File: src/rtl/rv_muldiv_iter.sv
// Iterative RV32M multiply/divide unit.
// Shift-add multiply into a 2*XLEN accumulator and restoring divide, UNROLL
// bits per RUN cycle. Operands are reduced to magnitudes on accept and the
// sign is re-applied when the result register loads.
//
// state  | meaning
// -------+---------------------------------------------------------------
// S_IDLE | waiting for start; result holds the last completed value
// S_RUN  | iterating; count==0 means the accumulator is final
// S_DONE | one-cycle done pulse, result valid
module rv_muldiv_iter #(
  parameter int XLEN   = 32,
  parameter int UNROLL = 1
) (
  input  logic            clk,
  input  logic            reset,
  input  logic            start,
  input  logic            kill,
  input  logic [2:0]      funct3,
  input  logic [XLEN-1:0] a,
  input  logic [XLEN-1:0] b,
  output logic            busy,
  output logic            done,
  output logic [XLEN-1:0] result
);

  localparam int N  = XLEN / UNROLL;
  localparam int CW = $clog2(N + 1);
  localparam logic [XLEN-1:0] MIN_NEG = {1'b1, {(XLEN-1){1'b0}}};

  typedef enum logic [1:0] {S_IDLE, S_RUN, S_DONE} state_t;

  state_t            state, state_nxt;
  logic              load_op, step_en, load_res;

  logic [CW-1:0]     count;
  logic [2*XLEN-1:0] acc;       // mul: {partial hi, multiplier}; div: {remainder, quotient}
  logic [XLEN-1:0]   mag;       // multiplicand or divisor magnitude
  logic [2:0]        op;
  logic              neg;
  logic              special;   // acc[XLEN-1:0] already holds the final result

  // operand decode on the accepting edge
  logic              is_div, a_signed, b_signed, sa, sb;
  logic [XLEN-1:0]   abs_a, abs_b, special_val;
  logic              div_zero, div_ovf, special_in, neg_in;

  // iteration and result formatting
  logic [2*XLEN-1:0] acc_step, t, prod_fin;
  logic [XLEN:0]     sum, rs, diff;
  logic [XLEN-1:0]   mul_sel, quot_fin, rem_fin, fin;

  // signedness, magnitudes and special-case detection from the raw inputs
  always_comb begin
    is_div      = funct3[2];
    a_signed    = funct3[2] ? ~funct3[0] : (funct3[1:0] != 2'b11);
    b_signed    = funct3[2] ? ~funct3[0] : ~funct3[1];
    sa          = a_signed & a[XLEN-1];
    sb          = b_signed & b[XLEN-1];
    abs_a       = sa ? -a : a;
    abs_b       = sb ? -b : b;
    div_zero    = is_div && (b == '0);
    div_ovf     = is_div && !funct3[0] && (a == MIN_NEG) && (b == '1);
    special_in  = div_zero | div_ovf;
    special_val = div_zero ? (funct3[1] ? a : '1) : (funct3[1] ? '0 : a);
    neg_in      = (is_div && funct3[1]) ? sa : (sa ^ sb);
  end

  // UNROLL iterations of shift-add or restoring-divide on the accumulator
  always_comb begin
    t    = acc;
    sum  = '0;
    rs   = '0;
    diff = '0;
    for (int i = 0; i < UNROLL; i++) begin
      if (!op[2]) begin
        sum = {1'b0, t[2*XLEN-1:XLEN]} + (t[0] ? {1'b0, mag} : '0);
        t   = {sum, t[XLEN-1:1]};
      end else begin
        rs   = {t[2*XLEN-1:XLEN], t[XLEN-1]};
        diff = rs - {1'b0, mag};
        if (!diff[XLEN])
          t = {diff[XLEN-1:0], t[XLEN-2:0], 1'b1};
        else
          t = {rs[XLEN-1:0], t[XLEN-2:0], 1'b0};
      end
    end
    acc_step = t;
  end

  // sign correction and result select
  always_comb begin
    prod_fin = neg ? -acc : acc;
    mul_sel  = (op[1:0] == 2'b00) ? prod_fin[XLEN-1:0] : prod_fin[2*XLEN-1:XLEN];
    quot_fin = neg ? -acc[XLEN-1:0] : acc[XLEN-1:0];
    rem_fin  = neg ? -acc[2*XLEN-1:XLEN] : acc[2*XLEN-1:XLEN];
    if (special)
      fin = acc[XLEN-1:0];
    else if (!op[2])
      fin = mul_sel;
    else
      fin = op[1] ? rem_fin : quot_fin;
  end

  // state register
  always_ff @(posedge clk) begin
    if (reset) state <= S_IDLE;
    else       state <= state_nxt;
  end

  // next state and control strobes; special cases take one RUN pass with
  // count already 0, giving them a fixed one-edge turnaround
  always_comb begin
    state_nxt = state;
    load_op   = 1'b0;
    step_en   = 1'b0;
    load_res  = 1'b0;
    case (state)
      S_IDLE: begin
        if (start && !kill) begin
          load_op   = 1'b1;
          state_nxt = S_RUN;
        end
      end
      S_RUN: begin
        if (kill) begin
          state_nxt = S_IDLE;
        end else if (count == '0) begin
          load_res  = 1'b1;
          state_nxt = S_DONE;
        end else begin
          step_en = 1'b1;
        end
      end
      S_DONE:  state_nxt = S_IDLE;
      default: state_nxt = S_IDLE;
    endcase
  end

  assign busy = (state != S_IDLE);
  assign done = (state == S_DONE);

  // datapath registers
  always_ff @(posedge clk) begin
    if (reset) begin
      count   <= '0;
      acc     <= '0;
      mag     <= '0;
      op      <= '0;
      neg     <= 1'b0;
      special <= 1'b0;
      result  <= '0;
    end else begin
      if (load_op) begin
        op      <= funct3;
        neg     <= neg_in;
        special <= special_in;
        mag     <= is_div ? abs_b : abs_a;
        count   <= special_in ? '0 : CW'(N);
        if (special_in)
          acc <= {{XLEN{1'b0}}, special_val};
        else
          acc <= {{XLEN{1'b0}}, (is_div ? abs_a : abs_b)};
      end
      if (step_en) begin
        acc   <= acc_step;
        count <= count - CW'(1);
      end
      if (load_res)
        result <= fin;
    end
  end

endmodule
File: config.mk
export PLATFORM = ihp-sg13g2
export DESIGN_NAME = rv_muldiv_iter
export DESIGN_NICKNAME = d
export VERILOG_FILES = /design/src/rtl/rv_muldiv_iter.sv
export SDC_FILE = /design/constraint.sdc
export NUM_CORES = 1
export LEC_CHECK = 0
export ABC_AREA = 1
export BUFFER_PORTS_ARGS = -buffer_cell sg13g2_buf_4
export CAP_MARGIN = 0
export CORE_UTILIZATION = 65
export CTS_CLUSTER_SIZE = 7
export DETAILED_ROUTE_END_ITERATION = 12
export PLACE_DENSITY = 0.85
export SLEW_MARGIN = 40
export SYNTH_ARGS = -nofsm -noshare
export SYNTH_HDL_FRONTEND = slang
export SYNTH_SLANG_ARGS = --single-unit
File: constraint.sdc
create_clock -name clk -period 5.7 [get_ports clk]
set_input_delay 0.285 -clock clk [delete_from_list [all_inputs] [get_ports clk]]
set_output_delay 0.285 -clock clk [all_outputs]
set_load 0.1 [all_outputs]
Yosys cells after proc, flatten, opt, wreduce, memory -nomap -nowiden
Index checks and enable logic that the tools add are counted.
Storage, ports and cells
  logic and storage cells: 82
  bits in registers: 141
  output and inout port bits: 34
  bits of input ports: 71
Cells by class
  multiplexer cells: 38
  equality and inequality tests: 7
  reduce and logical (&&, ||, !) cells: 15
  add/sub/neg operators: 8
  bitwise logic cells: 6
Operators with widths (count)
  32-bit 2-to-1 mux: 15
  64-bit 2-to-1 mux: 5
  32-bit negator: 4
  32-bit == test (second input constant): 2
  64-bit negator: 1
  32-bit by 32-bit adder with 33-bit output: 1
  33-bit by 32-bit subtractor with 33-bit output: 1
  32-bit logical NOT: 1
  6-bit 2-to-1 mux: 3
  1-bit 2-to-1 mux: 11
  1-bit logical AND: 6
  6-bit logical NOT: 1
  2-bit 2-to-1 mux: 3
  6-bit by 1-bit subtractor with 6-bit output (second input constant): 1
  2-bit logical NOT: 2
  2-bit inequality test (second input constant): 2
  2-bit case mux with 2 select lines: 1
  2-bit nonzero test: 2
  3-bit inequality test (second input constant): 1
  1-bit AND: 2
  2-bit by 1-bit == test with 1-bit output (second input constant): 1
  2-bit == test (second input constant): 1
  1-bit logical NOT: 2
  1-bit inverter: 2
  other kinds (3): 3

Logic depth before layout (Yosys ltp)
  word-level depth: 8
  depth in mapped cells: 46
  mapped depth without buffers: 42

Least setup slack after synthesis
No wires, ideal clock.
  kind: input port to flip-flop
  from: input port b[2]
  to: register acc[10]
  path slack: 2708 ps
  arrival: 2854 ps
  path buffers: 3
  cell stages on the path: 34
  library setup time: 138 ps
  required time: 5562 ps
  cells stage by stage: inv_1 > nand3_1 > nand2b_1 > nor3_2 > nand3_1 > or2_1 > nor2_2 > inv_1 > nor3_2 > nand2_2 > nor2_2 > nand2_2 > nor3_2 > nand2_2 > nor3_2 > inv_2 > nor3_2 > nand2b_2 > nor2_2 > inv_1 > nor2_2 > inv_2 > nor3_2 > nand2b_1 > nor2_2 > nand2b_2 > nor2_2 > nand2_1 > buf_4 > o21ai_1 > buf_4 > buf_8 > a21oi_1 > a221oi_1
Between the ends
  longest elaborated chain between the ends: 6
RTL lines
  start: declaration: line 21  | input logic [XLEN-1:0] b,
  32-bit negator, or another cell as far along: line 61  | abs_b = sb ? -b : b;
  32-bit 2-to-1 mux, or another cell as far along: line 61
  32-bit 2-to-1 mux, or another cell as far along: line 163  | acc <= {{XLEN{1'b0}}, (is_div ? abs_a : abs_b)};
  32-bit 2-to-1 mux (*): line 160  | if (special_in)
  64-bit 2-to-1 mux (*): line 154  | if (load_op) begin
  64-bit 2-to-1 mux (*): line 165  | if (step_en) begin
  end signal: assignment: line 161  | acc <= {{XLEN{1'b0}}, special_val};
  end signal: assignment: line 163
  end signal: assignment: line 166  | acc <= acc_step;
  end: declaration: line 37  | logic [2*XLEN-1:0] acc;
Every way passes the cells marked *; elsewhere a longest branch is shown, timed or not. The select of a mux whose other input is x is not followed.
A chain may end at the register's enable or synchronous reset.

Final worst setup path
  from: register acc[2]
  to: register result[1]
Between the ends
  longest elaborated chain between the ends: 5
RTL lines
  64-bit negator: line 93  | prod_fin = neg ? -acc : acc;
  64-bit 2-to-1 mux: line 93
  32-bit 2-to-1 mux: line 94  | mul_sel = (op[1:0] == 2'b00) ? prod_fin[XLEN-1:0] : prod_fin[2*XLEN-1:XLEN];
  32-bit 2-to-1 mux: line 99  | else if (!op[2])
  32-bit 2-to-1 mux: line 97  | if (special)
  end signal: assignment: line 170  | result <= fin;
  end: declaration: line 24  | output logic [XLEN-1:0] result
Every way passes these cells.

==> results.json <==
{
  "post_synth_instance_area_um2": 29800,
  "netSwitchingPower_uw": 1160,
  "final_net_count": 2766,
  "htreeDepth": 5,
  "cell_area_reported_after_detailed_placement_um2": 29400,
  "crit_path_start": "acc[2]$_SDFFE_PP0P_",
  "failing_checks": "max-fanout violations",
  "routed_length_on_metal4_um": 10300,
  "timing.max_slew.rel_slack_pct": 65.9,
  "final_core_util_pct": 68.5,
  "critical_path.max_fanout": 8,
  "critPathMaxStageDelay_ns": 0.24,
  "skew_ns": 0.0198,
  "post_cts.resized_instances": 0,
  "power.density_cell_area_nw_per_um2": 122,
  "post-synth-top-area-cell": "sg13g2_dfrbpq_1",
  "tapcell.inserted": 0,
  "die_area_um2": 62100,
  "clock_root_buffer": "sg13g2_buf_8",
  "ant_nets": 0,
  "power_report.internal_total_uw": 2610,
  "seq_power_share_pct": 40.3,
  "reg2reg_setup_slack_ns": 1.65,
  "gp_congestion": 0.649,
  "ctsHoldBuffers": 0,
  "status": "complete, but fails checks",
  "synth_top_flop_cell": "sg13g2_dfrbpq_1",
  "routed_wirelength_um": 76400,
  "max_fanout_violation_count": 1,
  "routedWlPerCell_um": 28.2,
  "timing.final.crit_period_ns": 4.05,
  "finalWorstSetupSlack_ns": 1.65,
  "drt_iter0_markers": 1870,
  "synth_seq_area_share_pct": 23.2,
  "power.total_uw": 3770,
  "diodes": 0,
  "worst-endpoint-arrival_ns": 4.30,
  "regToRegStartpoint": "acc[2]$_SDFFE_PP0P_",
  "metal2_length_um": 32700,
  "synth_cell_type_count": 39,
  "final-hold-violation-count": 0,
  "slowest_stage": "sg13g2_nand4_1",
  "area_delta_synth_final_pct": 3.90,
  "synth_cells": 2435,
  "finalMaxSlewViolations": 0,
  "total_leakage_power_uw": 1.06,
  "setup-tns-final_ns": 0,
  "synth_area_per_cell_um2": 12.2,
  "place_ws_ns": 1.78,
  "die_width_um": 249,
  "fp-row-count": 56,
  "io_buffers": 104,
  "routed-via-count": 18100,
  "cts-buffers-inserted": 49,
  "max-vdd-ir-drop_mv": 2.73,
  "core_region_area_um2": 45200,
  "clockPowerShare_pct": 32.5,
  "io-pin-count": 105,
  "crit_end": "result[1]$_SDFFE_PP0P_",
  "grt_antenna_before_repair": 0,
  "tritoncts": "done",
  "comb_power_share_pct": 27.2,
  "tightestPinTransition_ns": 0.855,
  "worst_setup_path_start_kind": "flip-flop",
  "metal3_wirelength_um": 32800,
  "max_cap_viol_count": 0,
  "design_area_um2": 31000,
  "synth-warning-count": 1,
  "synth.top_cells.by_area": "sg13g2_dfrbpq_1 23%, sg13g2_nand2_1 10%, sg13g2_buf_8 8.8%, sg13g2_a21oi_1 8.6%, sg13g2_o21ai_1 7.8%",
  "reg2reg_to": "result[1]$_SDFFE_PP0P_",
  "clock_sink_count": 141,
  "path_common_cell": "sg13g2_nor2_2",
  "max_clock_freq_ghz": 0.247,
  "topRoutingLayerUsed": "Metal5",
  "dp.final_hpwl_um": 62300,
  "area_share_of_the_largest_cell_type_after_synthesis_pct": 23.2,
  "chipHeight_um": 249,
  "pin_count_of_the_biggest_net_entering_global_routing": 17,
  "drt-vias-per-instance": 6.68,
  "r2r.worst_path.cells": 36,
  "criticalPathCategory": "flip-flop to flip-flop",
  "clockBufferDepth": 3,
  "finalSetupViolations": 0,
  "overflow": 0,
  "post_synth_most_frequent_cells": "413 x sg13g2_nand2_1, 282 x sg13g2_a21oi_1, 255 x sg13g2_o21ai_1",
  "worst-endpoint-required_ns": 5.95,
  "drt_drc_violations_left": 0,
  "yosysMostFrequentCell": "sg13g2_nand2_1",
  "layout-drive-gt1-share_pct": 12.4,
  "timing.final.crit_share_pct": 71.0,
  "power.switching_fraction_pct": 30.8,
  "drt_pass_1_iters": 5,
  "cp-end-kind": "flip-flop",
  "post-cts-setup-buffer-count": 0,
  "rsz_0062_raised_after_global_routing": "no",
  "grt_pass1_wl_um": 115000,
  "grt_pass1_vias": 16600,
  "clk_pin_slew_worst_paths_ns": 0.03,
  "synth-seq-cells": 141,
  "grt_util_all_layers_pct": 16.0,
  "start_util_pct": 65.9,
  "hp-class": "primary input to flip-flop",
  "insertion_delay_ns": 0.38
}
==> worst max-delay path: cells and delay by family (launching register included) <==
| family | cells | cell delay (ns) |
|---|---|---|
| AO/OA/AOI/OAI | 4 | 0.43 |
| buffers and inverters | 5 | 0.51 |
| AND/OR/NAND/NOR | 27 | 2.78 |
| flip-flops | 1 | 0.20 |
==> registers in the layout (all words and copies together), names as in the netlist <==
signal / flops
special: 1
count: 6
neg: 1
op: 3
state: 2
mag: 32
acc: 64
result: 32
==> per-stage QoR <==
| step | hold WS, ns | instances |
|---|---|---|
| after floorplan | 0.277 | 2575 |
| after global placement | 0.292 | 2644 |
| after detailed placement | 0.302 | 2644 |
| after CTS | 0.125 | 2706 |
| after global routing | 0.114 | 2706 |
| final | 0.152 | 2706 |
==> layout make-up <==
type	instances	area [µm²]
clock inverters	13	70.8
repair buffers	286	2830
multi-input cells	1863	17200
inverters	213	1380
tie cells	141	1020
clock buffers	49	1500
flip-flops and latches	141	6910
fillers	2350	14200
==> power groups by stage <==
stage	Sequential (µW)	Combinational [µW]	Clock, µW
after CTS	1520	992	1230
after global placement	1520	959	0
after global routing	1530	1110	1280
final	1520	1030	1230
after floorplan	1520	871	0
after detailed placement	1530	981	0
==> logic make-up after synthesis <==
logic type / count (synthesis) / synth area share, %
flops: 141 / 23.2
buf+inv: 430 / 18.9
simple gates: 1086 / 30.6
compound gates: 644 / 20.8
xor+xnor: 133 / 6.48
other cells: 1 / 0.0244
==> layer usage <==
layer / global-route usage [%] / vias up
Metal1: - / 8514
Metal2: 38.3 / 8123
Metal3: 24.7 / 1364
Metal4: 2.66 / 66
Metal5: 0.112 / -
==> worst min-delay path by stage <==
stage / end / from / cells past startpoint / slack (ns)
6_report: acc[9]$_SDFFE_PP0P_ / a[9] / 3 / 0.15
5_1_grt: state[1]$_SDFFE_PP0P_ / start / 3 / 0.11
4_1_cts: mag[0]$_SDFFE_PP0P_ / b[0] / 3 / 0.12
3_5_place_dp: result[16]$_SDFFE_PP0P_ / result[16]$_SDFFE_PP0P_ / 2 / 0.30
3_3_place_gp: count[3]$_SDFFE_PP0P_ / count[3]$_SDFFE_PP0P_ / 2 / 0.29
2_1_floorplan: count[3]$_SDFFE_PP0P_ / count[3]$_SDFFE_PP0P_ / 2 / 0.28
==> cell usage in the layout (no fill, tap or decap) <==
cell,n
sg13g2_tiehi,141
sg13g2_nand2b_1,58
sg13g2_and3_1,1
sg13g2_buf_1,182
sg13g2_or2_1,2
sg13g2_inv_16,1
sg13g2_nand3b_1,19
sg13g2_nor2_1,225
sg13g2_a21o_1,9
sg13g2_o21ai_1,255
sg13g2_inv_4,13
sg13g2_and2_1,5
sg13g2_xor2_1,25
sg13g2_buf_16,16
sg13g2_nor4_2,1
sg13g2_nand2_1,413
sg13g2_xnor2_1,108
sg13g2_inv_2,47
sg13g2_a22oi_1,55
sg13g2_buf_8,33
sg13g2_a21oi_1,282
sg13g2_nand2b_2,9
sg13g2_nand4_1,12
sg13g2_inv_1,162
sg13g2_a21oi_2,9
sg13g2_dfrbpq_1,141
sg13g2_buf_4,104
sg13g2_nor2b_1,43
sg13g2_inv_8,3
sg13g2_nand3_1,148
sg13g2_nor2_2,26
sg13g2_nor4_1,4
sg13g2_a221oi_1,34
sg13g2_nor3_2,12
sg13g2_nor3_1,45
sg13g2_or3_1,1
sg13g2_nand2_2,62
Power figures use the tool's default switching activity.
